**src/rtl/cs_loop_pkg.sv**
```systemverilog
// Shared types and defaults for the current-source loop lock sequencer.
// The state encoding is visible on the STATE port, so the values are fixed.
package cs_loop_pkg;

   typedef enum logic [2:0] {
      ST_IDLE   = 3'd0,
      ST_INIT   = 3'd1,
      ST_COARSE = 3'd2,
      ST_FINE   = 3'd3,
      ST_LOCKED = 3'd4,
      ST_FAILED = 3'd5
   } cs_state_e;

   localparam int unsigned DEF_SETTLE_WIN    = 4;
   localparam int unsigned DEF_COARSE_WIN    = 4;
   localparam int unsigned DEF_LOCK_WIN      = 8;
   localparam int unsigned DEF_UNLOCK_WIN    = 2;
   localparam int unsigned DEF_TIMEOUT_WIN   = 255;
   localparam int unsigned DEF_COARSE_MARGIN = 8;
   localparam int unsigned DEF_FINE_MARGIN   = 2;

   localparam logic [7:0] BOUND_OPEN_LO = 8'h00;
   localparam logic [7:0] BOUND_OPEN_HI = 8'hFF;

   // Inclusive window test used for both the coarse and fine bands.
   function automatic logic in_band(input logic [7:0] v,
                                    input logic [7:0] lo,
                                    input logic [7:0] hi);
      return (v >= lo) && (v <= hi);
   endfunction

endpackage

```
**src/rtl/cs_bound_calc.sv**
```systemverilog
// Saturating target +/- margin window bounds, computed in 9 bits.
// Bit 8 of each result flags borrow (lower) or carry (upper).
module cs_bound_calc
   import cs_loop_pkg::*;
#(
   parameter int unsigned MARGIN = DEF_COARSE_MARGIN
) (
   input  logic [7:0] target_i,
   output logic [7:0] lower_o,
   output logic [7:0] upper_o
);

   localparam logic [8:0] MARGIN9 = 9'(MARGIN);

   logic [8:0] sum;
   logic [8:0] dif;

   always_comb begin
      sum     = {1'b0, target_i} + MARGIN9;
      dif     = {1'b0, target_i} - MARGIN9;
      lower_o = dif[8] ? '0 : dif[7:0];
      upper_o = sum[8] ? '1 : sum[7:0];
   end

endmodule

```
**src/rtl/cs_loop_sequencer.sv**
```systemverilog
// Lock sequencer: preset, bypass-settle, coarse and fine regulation, lock,
// with unlock/relock tracking and a window-count timeout.
module cs_loop_sequencer
   import cs_loop_pkg::*;
#(
   parameter int unsigned SETTLE_WIN    = DEF_SETTLE_WIN,
   parameter int unsigned COARSE_WIN    = DEF_COARSE_WIN,
   parameter int unsigned LOCK_WIN      = DEF_LOCK_WIN,
   parameter int unsigned UNLOCK_WIN    = DEF_UNLOCK_WIN,
   parameter int unsigned TIMEOUT_WIN   = DEF_TIMEOUT_WIN,
   parameter int unsigned COARSE_MARGIN = DEF_COARSE_MARGIN,
   parameter int unsigned FINE_MARGIN   = DEF_FINE_MARGIN
) (
   input  logic        CLK,
   input  logic        RST_N,
   input  logic        START,
   input  logic        ABORT,
   input  logic [7:0]  TARGET_COUNT,
   input  logic [31:0] CS_INIT,
   input  logic        COUNT_DONE,
   input  logic [7:0]  COUNTER,
   output logic        LOOP_BYPASS,
   output logic [7:0]  LOWER_VOLTAGE_BOUND,
   output logic [7:0]  UPPER_VOLTAGE_BOUND,
   output logic [31:0] NO_CURRENT_SOURCE,
   output logic        LOCKED,
   output logic        FAIL,
   output logic        BUSY,
   output logic [2:0]  STATE,
   output logic [3:0]  RELOCK_CNT
);

   cs_state_e   state_q;
   logic [7:0]  target_q;
   logic [31:0] cs_init_q;
   logic [7:0]  win_cnt_q;
   logic [7:0]  tmo_cnt_q;
   logic [1:0]  unl_cnt_q;
   logic [3:0]  relock_q;
   logic        locked_q;
   logic        fail_q;
   logic        busy_q;
   logic        bypass_q;
   logic [7:0]  lower_q;
   logic [7:0]  upper_q;
   logic [31:0] ncs_q;

   logic [7:0] coarse_lo, coarse_hi;
   logic [7:0] fine_lo, fine_hi;

   cs_bound_calc #(.MARGIN(COARSE_MARGIN)) u_coarse_bounds (
      .target_i (target_q),
      .lower_o  (coarse_lo),
      .upper_o  (coarse_hi)
   );

   cs_bound_calc #(.MARGIN(FINE_MARGIN)) u_fine_bounds (
      .target_i (target_q),
      .lower_o  (fine_lo),
      .upper_o  (fine_hi)
   );

   logic [7:0] win_inc;
   logic [7:0] tmo_inc;
   logic [1:0] unl_inc;
   logic [3:0] relock_inc;
   logic       drv_in_band;
   logic       coarse_in_band;

   // Regulation tests the bounds on the pins; the lock watchdog tests the
   // coarse band even though the fine bounds are driven while locked.
   always_comb begin
      win_inc        = win_cnt_q + 8'd1;
      tmo_inc        = tmo_cnt_q + 8'd1;
      unl_inc        = unl_cnt_q + 2'd1;
      relock_inc     = (relock_q == 4'hF) ? relock_q : relock_q + 4'd1;
      drv_in_band    = in_band(COUNTER, lower_q, upper_q);
      coarse_in_band = in_band(COUNTER, coarse_lo, coarse_hi);
   end

   always_ff @(posedge CLK or negedge RST_N) begin
      if (!RST_N) begin
         state_q   <= ST_IDLE;
         target_q  <= '0;
         cs_init_q <= '0;
         win_cnt_q <= '0;
         tmo_cnt_q <= '0;
         unl_cnt_q <= '0;
         relock_q  <= '0;
         locked_q  <= 1'b0;
         fail_q    <= 1'b0;
         busy_q    <= 1'b0;
         bypass_q  <= 1'b1;
         lower_q   <= BOUND_OPEN_LO;
         upper_q   <= BOUND_OPEN_HI;
         ncs_q     <= '0;
      end else if (ABORT) begin
         state_q  <= ST_IDLE;
         busy_q   <= 1'b0;
         bypass_q <= 1'b1;
         lower_q  <= BOUND_OPEN_LO;
         upper_q  <= BOUND_OPEN_HI;
         ncs_q    <= '0;
      end else begin
         case (state_q)
            ST_IDLE, ST_FAILED: begin
               if (START) begin
                  state_q   <= ST_INIT;
                  target_q  <= TARGET_COUNT;
                  cs_init_q <= CS_INIT;
                  ncs_q     <= CS_INIT;
                  win_cnt_q <= '0;
                  tmo_cnt_q <= '0;
                  unl_cnt_q <= '0;
                  relock_q  <= '0;
                  locked_q  <= 1'b0;
                  fail_q    <= 1'b0;
                  busy_q    <= 1'b1;
                  bypass_q  <= 1'b1;
                  lower_q   <= BOUND_OPEN_LO;
                  upper_q   <= BOUND_OPEN_HI;
               end
            end

            ST_INIT: begin
               if (COUNT_DONE) begin
                  if (win_inc == 8'(SETTLE_WIN)) begin
                     state_q   <= ST_COARSE;
                     win_cnt_q <= '0;
                     tmo_cnt_q <= '0;
                     bypass_q  <= 1'b0;
                     lower_q   <= coarse_lo;
                     upper_q   <= coarse_hi;
                  end else begin
                     win_cnt_q <= win_inc;
                  end
               end
            end

            ST_COARSE, ST_FINE: begin
               if (COUNT_DONE) begin
                  tmo_cnt_q <= tmo_inc;
                  // Completing the run takes precedence over the timeout.
                  if (drv_in_band && (state_q == ST_COARSE) &&
                      (win_inc == 8'(COARSE_WIN))) begin
                     state_q   <= ST_FINE;
                     win_cnt_q <= '0;
                     lower_q   <= fine_lo;
                     upper_q   <= fine_hi;
                  end else if (drv_in_band && (state_q == ST_FINE) &&
                               (win_inc == 8'(LOCK_WIN))) begin
                     state_q   <= ST_LOCKED;
                     win_cnt_q <= '0;
                     unl_cnt_q <= '0;
                     locked_q  <= 1'b1;
                     busy_q    <= 1'b0;
                  end else if (tmo_inc == 8'(TIMEOUT_WIN)) begin
                     state_q  <= ST_FAILED;
                     fail_q   <= 1'b1;
                     busy_q   <= 1'b0;
                     bypass_q <= 1'b1;
                     lower_q  <= BOUND_OPEN_LO;
                     upper_q  <= BOUND_OPEN_HI;
                     ncs_q    <= cs_init_q;
                  end else begin
                     win_cnt_q <= drv_in_band ? win_inc : '0;
                  end
               end
            end

            ST_LOCKED: begin
               if (COUNT_DONE) begin
                  if (coarse_in_band) begin
                     unl_cnt_q <= '0;
                  end else if (unl_inc == 2'(UNLOCK_WIN)) begin
                     state_q   <= ST_COARSE;
                     unl_cnt_q <= '0;
                     win_cnt_q <= '0;
                     tmo_cnt_q <= '0;
                     relock_q  <= relock_inc;
                     locked_q  <= 1'b0;
                     busy_q    <= 1'b1;
                     lower_q   <= coarse_lo;
                     upper_q   <= coarse_hi;
                  end else begin
                     unl_cnt_q <= unl_inc;
                  end
               end
            end

            default: state_q <= ST_IDLE;
         endcase
      end
   end

   assign LOOP_BYPASS         = bypass_q;
   assign LOWER_VOLTAGE_BOUND = lower_q;
   assign UPPER_VOLTAGE_BOUND = upper_q;
   assign NO_CURRENT_SOURCE   = ncs_q;
   assign LOCKED              = locked_q;
   assign FAIL                = fail_q;
   assign BUSY                = busy_q;
   assign STATE               = state_q;
   assign RELOCK_CNT          = relock_q;

endmodule

```
**config.mk**
```make
export PLATFORM = ihp-sg13g2
export DESIGN_NAME = cs_loop_sequencer
export DESIGN_NICKNAME = d
export VERILOG_FILES = /design/src/rtl/cs_loop_pkg.sv /design/src/rtl/cs_bound_calc.sv /design/src/rtl/cs_loop_sequencer.sv
export SDC_FILE = /design/constraint.sdc
export NUM_CORES = 1
export LEC_CHECK = 0
export ABC_AREA = 1
export ABC_CLOCK_PERIOD_IN_PS = 4200
export BUFFER_PORTS_ARGS = -buffer_cell sg13g2_buf_2
export CORE_MARGIN = 20
export CORE_UTILIZATION = 40
export CTS_BUF_LIST = sg13g2_buf_2 sg13g2_buf_4 sg13g2_buf_8
export CTS_CLUSTER_DIAMETER = 150
export DETAILED_ROUTE_END_ITERATION = 7
export SKIP_LAST_GASP = 1
export SLEW_MARGIN = 20
export SYNTH_ARGS = -nofsm -noshare
export SYNTH_HDL_FRONTEND = slang
export SYNTH_HIERARCHICAL = 1
export SYNTH_SLANG_ARGS = --single-unit
```
**constraint.sdc**
```tcl
create_clock -name CLK -period 4.2 [get_ports CLK]
set_input_delay 0.42 -clock CLK [delete_from_list [all_inputs] [get_ports CLK]]
set_output_delay 0.42 -clock CLK [all_outputs]
set_load 0.01 [all_outputs]
```
# [After elaboration in Yosys (flattened, before gate mapping)]
# Index checks and enable logic that the tools add are counted.
[totals] ff_bits=117 latchBits=0 mem_bits_rw=0 rom_bits=0 input_bits=53 output_inout_bits=59 word_cells=196 mem_count=0
[classes] n_addsub=8 mul=0 div_mod_pow=0 order_cmp=4 n_eq_ne=37 n_shift=0 muxes=103 n_bitwise=1 reduce_logical=29
[op_table] op="$mux 8" count=39
[op_table] op="$mux 32" count=6
[op_table] op="$pmux 8 s4" count=4
[op_table] op="$pmux 32 s2" count=1
[op_table] op="$mux 3" count=11
[op_table] op="$ne 3x3->1 const B" count=10
[op_table] op="$reduce_and 9->1" count=3
[op_table] op="$ne 2x2->1 const B" count=12
[op_table] op="$reduce_and 8->1" count=3
[op_table] op="$mux 1" count=23
[op_table] op="$reduce_and 7->1" count=3
[op_table] op="$mux 4" count=5
[op_table] op="$add 8x1->8 const B" count=2
[op_table] op="$ge 8x8->1" count=2
[op_table] op="$le 8x8->1" count=2
[op_table] op="$ne 4x4->1 const B" count=4
[op_table] op="$mux 2" count=7
[op_table] op="$pmux 3 s4" count=1
[op_table] op="$reduce_bool 4->1" count=3
[op_table] op="$reduce_and 10->1" count=1
[op_table] op="$add 8x2->9 const B" count=1
[op_table] op="$add 8x4->9 const B" count=1
[op_table] op="$pmux 1 s3" count=3
[op_table] op="$sub 8x2->9 const B" count=1
[op_table] op="other kinds (24)" count=34

# [Depth between registers and ports, before layout]
# Gate-level depths: netlist of run 1.
[logic_depth] word_depth=9 mapped_depth=23

# [Modules after synthesis]
# Netlist of run 1, hierarchy kept.
[by_module_without_submodules] mod="cs_loop_sequencer" n_inst=1 cells_per_inst=770 area_per_inst_um2=11456.4 seq_area_each_um2=5731.7
[by_module_without_submodules] mod="cs_bound_calc (u_fine_bounds)" n_inst=1 cells_per_inst=45 area_per_inst_um2=401.0 seq_area_each_um2=0.0
[by_module_without_submodules] mod="cs_bound_calc (u_coarse_bounds)" n_inst=1 cells_per_inst=38 area_per_inst_um2=299.4 seq_area_each_um2=0.0

# [Worst setup path before layout of run 1]
# Ideal clock, no wire load.
[synth_timing] kind="register -> register" startpoint="reg target_q[5]" endpoint="reg tmo_cnt_q[5]" arrival_time_ps=1830 t_required_ps=4072 setup_slack_ps=2243 path_stages_with_launch=23 path_buffers=2 period_less_slack_ps=1957 path_cell_list="dfrbpq_1 -> nand3_1 -> inv_1 -> nand2b_1 -> nand2_1 -> xor2_1 -> nor2_1 -> nand2_1 -> nand2_1 -> nand2_1 -> nand2_1 -> nand2_1 -> nand2_1 -> nand2_1 -> nand2_1 -> nor2_1 -> nor2_1 -> nand2b_1 -> nor2b_1 -> buf_1 -> buf_2 -> nand2_1 -> o21ai_1"
[synth_between] elab_chain_cells=6
[synth_rtl] element="start, declared" line="cs_loop_sequencer.sv:34" rtl="logic [7:0] target_q;"
[synth_rtl] element="start signal, assigned" line="cs_loop_sequencer.sv:84" rtl="target_q <= '0;"
[synth_rtl] element="start signal, assigned" line="cs_loop_sequencer.sv:109" rtl="target_q <= TARGET_COUNT;"
[synth_rtl] element="$add 8x4->9" line="cs_bound_calc.sv:19" rtl="sum = {1'b0, target_i} + MARGIN9;"
[synth_rtl] element="$mux 8" line="cs_bound_calc.sv:22" rtl="upper_o = sum[8] ? '1 : sum[7:0];"
[synth_rtl] element="via coarse_hi[3]" line="cs_loop_sequencer.sv:48" rtl="logic [7:0] coarse_lo, coarse_hi;"
[synth_rtl] element="$le 8x8->1" line="cs_loop_pkg.sv:29" rtl="return (v >= lo) && (v <= hi);"
[synth_rtl] element="$logic_and 1x1->1" line="cs_loop_pkg.sv:29"
[synth_rtl] element="$ne 2x2->1 (no source line)"
[synth_rtl] element="$reduce_and 9->1 (no source line)"
[synth_rtl] element="end signal, assigned" line="cs_loop_sequencer.sv:142" rtl="tmo_cnt_q <= tmo_inc;"
[synth_rtl] element="end, declared" line="cs_loop_sequencer.sv:37" rtl="logic [7:0] tmo_cnt_q;"
# The timed path passes the listed nets, and every way through them passes these cells.
# A chain may end at the register's enable or synchronous reset.

# [Worst setup path in the final report of run 1]
[layout_timing] startpoint="reg tmo_cnt_q[0]" endpoint="reg ncs_q[24], in the netlist NO_CURRENT_SOURCE[24]"
[layout_between] elab_chain_cells=4
[layout_rtl] element="$add 8x1->8" line="cs_loop_sequencer.sv:74" rtl="tmo_inc = tmo_cnt_q + 8'd1;"
[layout_rtl] element="$eq 8x8->1" line="cs_loop_sequencer.sv:157" rtl="end else if (tmo_inc == 8'(TIMEOUT_WIN)) begin"
[layout_rtl] element="$ne 3x3->1 (no source line)"
[layout_rtl] element="$reduce_and 6->1 (no source line)"
[layout_rtl] element="end signal, assigned" line="cs_loop_sequencer.sv:164" rtl="ncs_q <= cs_init_q;"
[layout_rtl] element="end, declared" line="cs_loop_sequencer.sv:46" rtl="logic [31:0] ncs_q;"
# Every way passes these cells.

==> results of run 1 <==
==> worst max-delay path, stage by stage (launching register included) <==
cell and delay, ns:
dfrbpq_1 0.21, nand2_1 0.11, nor3_2 0.14, nand2_1 0.10
inv_1 0.04, nand2_1 0.09, xnor2_1 0.13, nor3_1 0.18
nor2_1 0.10, nor3_1 0.11, nand3_1 0.15, nand2_1 0.15
buf_1 0.17, buf_1 0.17, buf_1 0.18, buf_1 0.18
nor2_1 0.07, a21oi_1 0.08
==> layout by cell type (no fill, tap or decap), drive strengths merged, types with 7 or more instances in the layout <==
master  netlist  final
a21oi        68     68
nand4         7      7
nand2b       19     19
nor3         16     16
nand2       165    165
a22oi        40     40
dfrbpq      117    117
inv         100    111
xnor2        10     10
o21ai        44     44
mux2         40     40
buf          37    226
nand3        44     44
nor2b        15     15
nor2        119    119
==> per-stage QoR <==
stage / power, uW / area (um2) / utilization / hold slack [ns] / instances
2_1_floorplan: 3360 / 12200 / - / 0.258 / 853
3_3_place_gp: 3870 / 13300 / 0.450 / 0.271 / 993
3_5_place_dp: 3870 / 13300 / 0.450 / 0.270 / 993
4_1_cts: 5150 / 14500 / 0.491 / 0.277 / 1053
5_1_grt: 5430 / 14500 / 0.491 / 0.276 / 1053
6_report: 5120 / 14500 / 0.491 / 0.274 / 1053
==> cell usage after synthesis <==
master    number  area, um2
nand2_1      161       1170
dfrbpq_1     117       5730
nor2_1       113        820
inv_1         98        533
a21oi_1       67        608
nand3_1       44        399
o21ai_1       44        399
a22oi_1       40        434
mux2_1        40        726
buf_1         20        145
nand2b_1      19        172
nor2b_1       13        118
nor3_1        13        118
xnor2_1       10        145
buf_2          9       81.6
buf_4          7        102
nand4_1        7       76.2
nor2_2         6       65.3
nand2_2        4       43.5
nor4_1         4       43.5
xor2_1         4       58.1
and2_1         3       27.2
nor3_2         3       49.0
inv_2          2       14.5
nor2b_2        2       25.4
a21oi_2        1       14.5
a221oi_1       1       14.5
buf_8          1       23.6
==> how the worst max path moves through the flow <==
stage / startpoint / to / slack (ns)
4_1_cts: win_cnt_q[0] / NO_CURRENT_SOURCE[24] / 1.69
5_1_grt: win_cnt_q[0] / NO_CURRENT_SOURCE[24] / 1.38
3_5_place_dp: COUNTER[3] / NO_CURRENT_SOURCE[24] / 1.61
3_3_place_gp: COUNTER[3] / NO_CURRENT_SOURCE[27] / 1.69
2_1_floorplan: target_q[5] / tmo_cnt_q[5] / 2.24
6_report: tmo_cnt_q[0] / NO_CURRENT_SOURCE[24] / 1.72
==> final cells by class <==
| class | count | area [um2] | area share |
|---|---|---|---|
| inverter | 100 | 548 | 0.0378 |
| clock buffer | 49 | 1160 | 0.0797 |
| clock inverter | 11 | 59.9 | 0.00413 |
| timing repair buffer | 177 | 1490 | 0.102 |
| sequential | 117 | 5730 | 0.395 |
| multi-input combinational | 599 | 5530 | 0.381 |
==> routing by layer <==
layer	wire length, um	up-vias	track usage
Metal3	12500	98	0.134
Metal2	12600	2759	0.177
Metal1	-	3281	-
Metal5	43	-	0
Metal4	658	3	0.000389
==> cell families after synthesis <==
kind of cell,after synthesis,synth area share
AO/OA/AOI/OAI,153,0.121
XOR/XNOR,14,0.0167
buffers and inverters,137,0.0740
flip-flops,117,0.471
multiplexers,40,0.0597
AND/OR/NAND/NOR,392,0.257
==> where the power goes <==
part | internal [uW] | switching [uW]
combinational | 645 | 898
sequential | 2130 | 186
clock | 859 | 402
total | 3630 | 1490
==> state kept, by name (all words and copies together) (netlist names), 2 cells and up <==
signal,count
tmo_cnt_q,8
target_q,8
unl_cnt_q,2
STATE,3
cs_init_q,32
NO_CURRENT_SOURCE,32
LOWER_VOLTAGE_BOUND,8
win_cnt_q,8
RELOCK_CNT,4
UPPER_VOLTAGE_BOUND,8
==> results.toml, run 1 <==
[pwr]
leakage_uw = 1.01
vdd.ir_drop.worst_mv = 2.92
power.density_nw_per_um2 = 353

[clock_tree]
root_buffer = "buf_8"
clock_path_buffers = 3
numCtsBuffers = 49
clock-sinks = 117
postCtsSetupBuffers = 0
cts_resized = 0
cts_tree = "done"
cts.clk_slew.worst_paths_ns = 0.02
cts-htree-levels = 5
insertion_delay_ns = 0.30
holdBufCountCts = 0

[sta]
drv_fanout = 1
maxSlewViolCount = 0
finalSetupTns_ns = 0
setup_violations = 0
timing.final.hold_violations = 0
setup_ws_ns = 1.72
finalClockSkew_ns = 0.00764
worst_slew_pin_slew_ns = 0.532
maxSlewHeadroom = 0.788
fin_crit_sh = 0.590
rsz0062_at_grt = "false"
finalCriticalPeriod_ns = 2.48
fmax_mhz = 403

[setup_path]
crit-reg2reg-launch = "tmo_cnt_q[0]"
startpoint_type = "flop"
end_kind = "flop"
r2r_cells = 17
timing.rr.end = "NO_CURRENT_SOURCE[24]"
worst_ep_required_time_ns = 4.37
path_max_fanout = 8
ff2ff_setup_slack_ns = 1.72
crit_arrival_ns = 2.64
worst-setup-path-type = "reg -> reg"

[status]
violations = "fanout limit"
status = "finished, violations left"

[global_routing]
grt_pass1_vias = 6377
grt_max_degree = 17
grt_util_all_layers = 0.0767
grt_overflow = 0
grt_pass1_wl_um = 40900
grt_antenna_before_repair = 0

[final_layout]
nNetsFinal = 1097
drive_gt1_frac = 0.169
syn_to_final_growth_pct = 19.3
n_antenna_cell = 0
nFillCells = 1782

[place]
gp_congestion = 0.544
place_worst_setup_slack_ns = 1.61
port_buffers = 111
hpwl_um = 20300

[hold_path]
min_path_type = "reg -> reg"
holdPathEnd = "unl_cnt_q[1]"
hold_start = "unl_cnt_q[1]"
min_path_cells = 1

[floorplanning]
chipHeight_um = 214
die_area_um2 = 45900
initial_core_util = 0.411
die-width_um = 214
io_pins = 112
taps = 0
placementRows = 45
fp.coreArea_um2 = 29600

[synthesis]
synth_seq_area_share = 0.471
syn-num-nets = 906
synth_cell_types = 28
yosys_warnings = 5
synth-seq-cells = 117
avgSynthCellArea_um2 = 14.3
synth_area_um2 = 12200
syn-instance-count = 853

[routing]
post-route-drc-count = 0
first_pass_iters = 4
drt-initial-drc-count = 248
antenna_left = 0
drt-total-wl_um = 25800
vias = 6141
wire_per_inst_um = 24.5
vias_per_cell = 5.83

[run]
maxCapViolCount = 0
Note: power is estimated with default switching activity, not from simulation.
==> run 2, diff against run 1 <==
--- a/config.mk
+++ b/config.mk
@@ -5,8 +5,8 @@
 export SDC_FILE = /design/constraint.sdc
 export NUM_CORES = 1
 export LEC_CHECK = 0
-export ABC_AREA = 1
-export ABC_CLOCK_PERIOD_IN_PS = 4200
+export ABC_AREA = 0
+export ABC_CLOCK_PERIOD_IN_PS = 2000
 export BUFFER_PORTS_ARGS = -buffer_cell sg13g2_buf_2
 export CORE_MARGIN = 20
 export CORE_UTILIZATION = 40
==> constraint.sdc (replaced) <==
create_clock -name CLK -period 2 [get_ports CLK]
set_input_delay 0.2 -clock CLK [delete_from_list [all_inputs] [get_ports CLK]]
set_output_delay 0.2 -clock CLK [all_outputs]
set_load 0.01 [all_outputs]
==> results.toml, run 2 <==
[pwr]
power_switching_share = 0.290
clkPwrFrac = 0.229
p_total_uw = 11600
vdd.ir_drop.worst_mv = 12.9
p_int_uw = 8200
p_switching_uw = 3360
leakage_uw = 1.11
seqPwrFrac = 0.417
power.density_nw_per_um2 = 699
combinationalPowerShare = 0.354

[sta]
finalCriticalPeriod_ns = 2.01
setup_violations = 1
finalSetupTns_ns = -0.00656
fmax_mhz = 498
drv_fanout = 1
maxSlewHeadroom = 0.836
timing.final.hold_violations = 0
fin_crit_sh = 1.00
rsz0062_at_grt = "true"
maxSlewViolCount = 0
setup_ws_ns = -0.00656
finalClockSkew_ns = 0.00994
worst_slew_pin_slew_ns = 0.411

[setup_path]
end_kind = "flop"
startpoint_type = "flop"
path_cells = "buf_1, nand2_1, o21ai_1, nor2b_1, o21ai_1, a21oi_2, nor3_2, o21ai_1, buf_2, a221oi_1, buf_4, buf_1, mux2_1, nand2b_1"
worst-setup-path-type = "reg -> reg"
startpoint = "target_q[4]"
timing.rr.end = "tmo_cnt_q[2]"
r2r_cells = 14
path_delay_family = "compound AO/OA/AOI/OAI gates"
crit_arrival_ns = 2.19
ff2ff_setup_slack_ns = -0.007
path_common_cell = "o21ai_1"
cp_slowest_cell = "dfrbpq_2"
worst_ep_required_time_ns = 2.18
crit-reg2reg-launch = "target_q[4]"
cp_slowest_stage_delay_ns = 0.21
path_buf_inv = 4
path_max_fanout = 6

[routing]
vias_per_cell = 6.21
first_pass_iters = 5
antenna_left = 0
routedLengthmetal2_um = 15300
vias = 7013
drt-initial-drc-count = 335
metal3_length_um = 14400
post-route-drc-count = 0
drt-total-wl_um = 30400
wl_metal4_um = 726
wire_per_inst_um = 26.9

[final_layout]
final_cell_mix = "buf_2 (143), nor2_1 (118), buf_1 (112)"
drive_gt1_frac = 0.225
nNetsFinal = 1174
nFillCells = 1901
post-route-util = 0.506
n_antenna_cell = 0
syn_to_final_growth_pct = 22.0
design_area_um2 = 16500
final_common_cell = "buf_2"

[synthesis]
synth_area_um2 = 13500
syn-num-nets = 915
synth_top_area_cell = "dfrbpq_1"
synth_seq_area_share = 0.423
yosysTopAreaCellShare = 0.423
synth_cell_types = 40
syn-instance-count = 862
synthTopCellsByArea = "dfrbpq_1 (42%), mux2_1 (12%), nor2_1 (6.4%), nor3_1 (3.9%), o21ai_1 (2.8%)"
synth.most_common_cell = "nor2_1"
ys_top_cells_by_count = "nor2_1 (119), dfrbpq_1 (117), mux2_1 (91), nor3_1 (58), inv_1 (51)"
yosys_warnings = 5
synth-seq-cells = 117
ys.flop_type = "dfrbpq_1"
avgSynthCellArea_um2 = 15.7

[clock_tree]
cts.clk_slew.worst_paths_ns = 0.02
cts-htree-levels = 5
numCtsBuffers = 49
clock_path_buffers = 3
root_buffer = "buf_8"
clock-sinks = 117
insertion_delay_ns = 0.30
cts_tree = "done"

[status]
violations = "fanout limit, setup timing"
status = "finished, violations left"

[place]
gp_congestion = 0.541
placed_area_um2 = 14900
hpwl_um = 23400
port_buffers = 111
place_worst_setup_slack_ns = -0.0283

[floorplanning]
io_pins = 112
die_area_um2 = 50200
initial_core_util = 0.415
die-width_um = 224
placementRows = 47
chipHeight_um = 224
taps = 0
fp.coreArea_um2 = 32700

[global_routing]
grt_antenna_before_repair = 0
grt_pass1_wl_um = 46800
grt_pass1_vias = 7157
grt_overflow = 0
grt_util_all_layers = 0.0792
grt_max_degree = 17

[hold_path]
holdPathEnd = "target_q[2]"
min_path_cells = 2
hold_start = "TARGET_COUNT[2]"
min_path_type = "in -> reg"

[run]
maxCapViolCount = 0
run 2: final cells by class:
cell class | instances | area, um2 | area share
clock buffers | 49 | 1160 | 0.0699
multi-input cells | 632 | 6920 | 0.419
repair buffers | 269 | 2360 | 0.143
clock inverters | 11 | 59.9 | 0.00362
inverters | 52 | 288 | 0.0175
flip-flops and latches | 117 | 5740 | 0.347
run 2: power by group through the flow:
stage | Combinational [uW] | Sequential [uW] | Clock (uW)
final | 4090 | 4810 | 2650
after global routing | 4470 | 4890 | 2810
after CTS | 3860 | 4810 | 2670
after detailed placement | 3800 | 4810 | 0
after global placement | 3760 | 4810 | 0
after floorplan | 2600 | 4820 | 0
run 2: routing by layer:
layer / global-route usage / vias up / share of wire
Metal1: - / 3601 / -
Metal2: 0.187 / 3254 / 0.50
Metal3: 0.135 / 156 / 0.47
Metal4: 0 / 2 / 0.024
Metal5: 0 / - / 0.00033
run 2: worst max path at each step:
stage / end / cells after the start / slack [ns]
floorplan: LOWER_VOLTAGE_BOUND[3] / 15 / 0.04
CTS: tmo_cnt_q[7] / 13 / -0.0009
global route: tmo_cnt_q[2] / 14 / -0.1
global placement: UPPER_VOLTAGE_BOUND[6] / 13 / 0.03
finish: tmo_cnt_q[2] / 14 / -0.007
detailed placement: tmo_cnt_q[7] / 14 / -0.03
run 2: worst register-to-register path, stage delays in order (launching register included):
cell and delay, ns:
dfrbpq_2 0.21, buf_1 0.11, nand2_1 0.12, o21ai_1 0.10, nor2b_1 0.10, o21ai_1 0.18, a21oi_2 0.12, nor3_2 0.11
o21ai_1 0.10, buf_2 0.10, a221oi_1 0.17, buf_4 0.16, buf_1 0.08, mux2_1 0.15, nand2b_1 0.07
run 2: repair_timing:
action / CTS / global route
pin swaps: 4 / 32
endpoints found under the setup margin: 20 / 76
setup buffers: 10 / 31
gates resized for setup: 2 / 34
hold buffers: 0 / 0
run 2: through the flow:
step / hold slack (ns) / instances
floorplan: 0.262 / 862
global placement: 0.279 / 1032
detailed placement: 0.282 / 1032
CTS: 0.0715 / 1102
global route: 0.0555 / 1130
finish: 0.0910 / 1130
run 2: cell families (layout without fill, tap and decap cells):
group	count (synthesis)	in the layout	synth area share
flops	117	117	0.423
mux	94	94	0.126
xor+xnor	15	15	0.0161
buf+inv	113	381	0.0731
simple gates	391	391	0.257
compound gates	132	132	0.104
==> run 3, diff against run 2 <==
--- a/config.mk
+++ b/config.mk
@@ -13,6 +13,7 @@
 export CTS_BUF_LIST = sg13g2_buf_2 sg13g2_buf_4 sg13g2_buf_8
 export CTS_CLUSTER_DIAMETER = 150
 export DETAILED_ROUTE_END_ITERATION = 7
+export SETUP_SLACK_MARGIN = 0.3
 export SKIP_LAST_GASP = 1
 export SLEW_MARGIN = 20
 export SYNTH_ARGS = -nofsm -noshare
==> results.toml, run 3 (synthesis gave the netlist of run 2 again) <==
[clock_tree]
cts.clk_slew.worst_paths_ns = 0.03
cts-htree-levels = 5
holdBufCountCts = 0
clock-sinks = 117
insertion_delay_ns = 0.30
root_buffer = "buf_8"
numCtsBuffers = 49
clock_path_buffers = 3
cts_tree = "done"

[setup_path]
end_kind = "flop"
crit_arrival_ns = 2.21
path_buf_inv = 14
cp_slowest_stage_delay_ns = 0.19
path_cells = "nor3_2, nand3_1, o21ai_1, buf_1, buf_1, buf_1, buf_1, buf_1, buf_1, buf_1, buf_1, buf_1, buf_1, buf_1, buf_1, buf_1, buf_2, nand2_2, o21ai_1, nand3_1, a21oi_1"
worst_ep_required_time_ns = 2.17
path_delay_family = "buffers and inverters"
cp_slowest_cell = "dfrbpq_2"
startpoint_type = "flop"
path_max_fanout = 5
path_common_cell = "buf_1"
worst-setup-path-type = "reg -> reg"

[sta]
drv_fanout = 1
fin_crit_sh = 1.02
fmax_mhz = 489
maxSlewViolCount = 0
maxSlewHeadroom = 0.822
worst_slew_pin_slew_ns = 0.445
hold_ws_ns = 0.0874
timing.final.hold_violations = 0
setup_ws_ns = -0.0460
rsz0062_at_grt = "true"
finalClockSkew_ns = 0.00887
finalCriticalPeriod_ns = 2.05
setup_violations = 2

[routing]
wire_per_inst_um = 28.2
post-route-drc-count = 0
drt-total-wl_um = 32300
vias = 7244
vias_per_cell = 6.31
first_pass_iters = 5
antenna_left = 0
drt-initial-drc-count = 410

[final_layout]
final_cell_mix = "buf_2 (133), buf_1 (129), dfrbpq_1 (110)"
nFillCells = 1807
drive_gt1_frac = 0.304
final_common_cell = "buf_2"
nNetsFinal = 1191
stdcell_count = 1148
regArea_um2 = 5740
multi_input_area_um2 = 7380
n_antenna_cell = 0
syn_to_final_growth_pct = 28.9

[place]
dp_cells = 1029
port_buffers = 111
hpwl_um = 23800
gp_congestion = 0.538

[global_routing]
grt_antenna_before_repair = 0
grt_pass1_vias = 7289
grt_util_all_layers = 0.0826
grt_max_degree = 17
grt_pass1_wl_um = 49100
grt_overflow = 0

[floorplanning]
placementRows = 47
fp.coreArea_um2 = 32700
taps = 0
die_area_um2 = 50200
chipHeight_um = 224
die-width_um = 224
io_pins = 112
initial_core_util = 0.415

[pwr]
vdd.ir_drop.worst_mv = 7.67
p_int_uw = 8690
combinationalPowerShare = 0.392
power.density_nw_per_um2 = 710
seqPwrFrac = 0.391
leakage_uw = 1.08
clkPwrFrac = 0.216
power_switching_share = 0.299
p_switching_uw = 3710

[status]
status = "finished, violations left"
violations = "fanout limit, setup timing"

[run]
maxCapViolCount = 0

[hold_path]
min_path_type = "in -> reg"
==> run 3: power groups by stage <==
stage | sequential (uW) | clock, uW | combinational [uW]
2_1_floorplan | 4830 | 0 | 2630
3_3_place_gp | 4820 | 0 | 3730
3_5_place_dp | 4820 | 0 | 3770
4_1_cts | 4820 | 2690 | 4130
5_1_grt | 4930 | 2820 | 5270
6_report | 4850 | 2680 | 4870
==> run 3: final timing paths <==
path	start	to	slack, ns	cells after the start
worst max-delay path	target_q[4]	LOWER_VOLTAGE_BOUND[6]	-0.05	21
worst min-delay path	TARGET_COUNT[1]	target_q[1]	0.09	2
worst max register to register	target_q[4]	LOWER_VOLTAGE_BOUND[6]	-0.05	21
worst min register to register	NO_CURRENT_SOURCE[16]	NO_CURRENT_SOURCE[16]	0.31	2
max in group asynchronous	RST_N	NO_CURRENT_SOURCE[5]	1.23	4
min in group asynchronous	RST_N	NO_CURRENT_SOURCE[12]	0.28	2
==> run 3: metal layers <==
layer,wire (um),share of wire,global-route usage,vias to the layer above
Metal2,16200,0.50,0.196,3337
Metal3,14800,0.46,0.138,258
Metal5,22,0.00068,0,-
Metal4,1370,0.042,0.00261,2
Metal1,-,-,-,3647
==> run 3: worst register-to-register path, delay by kind of cell (launching register included) <==
kind            cells  stage delay (ns)
buf+inv            14             1.01
simple gates        4             0.45
compound gates      3             0.26
flops               1             0.19
==> run 3: stage by stage <==
stage	utilization	setup TNS, ns	total power (uW)	setup WS, ns	instance area (um2)
after floorplan	-	0	7460	0.146	13600
after global routing	0.534	-2.17	13000	-0.134	17500
after global placement	0.454	-0.00620	8550	-0.00333	14800
after CTS	0.507	0	11600	0.109	16500
final	0.534	-0.0560	12400	-0.0460	17500
after detailed placement	0.454	0	8590	0.0107	14800
==> run 3: final cells by class <==
class	count	share of cell area
flip-flops and latches	117	0.329
inverters	52	0.0165
repair buffers	286	0.161
multi-input cells	632	0.423
clock buffers	50	0.0667
clock inverters	11	0.00343
==> run 3: what timing repair did <==
| item | 4_1_cts | 5_1_grt |
|---|---|---|
| endpoints found under the setup margin | 99 | 112 |
| setup buffers | 44 | 14 |
| gates resized for setup | 36 | 128 |
| pin swaps | 32 | 69 |
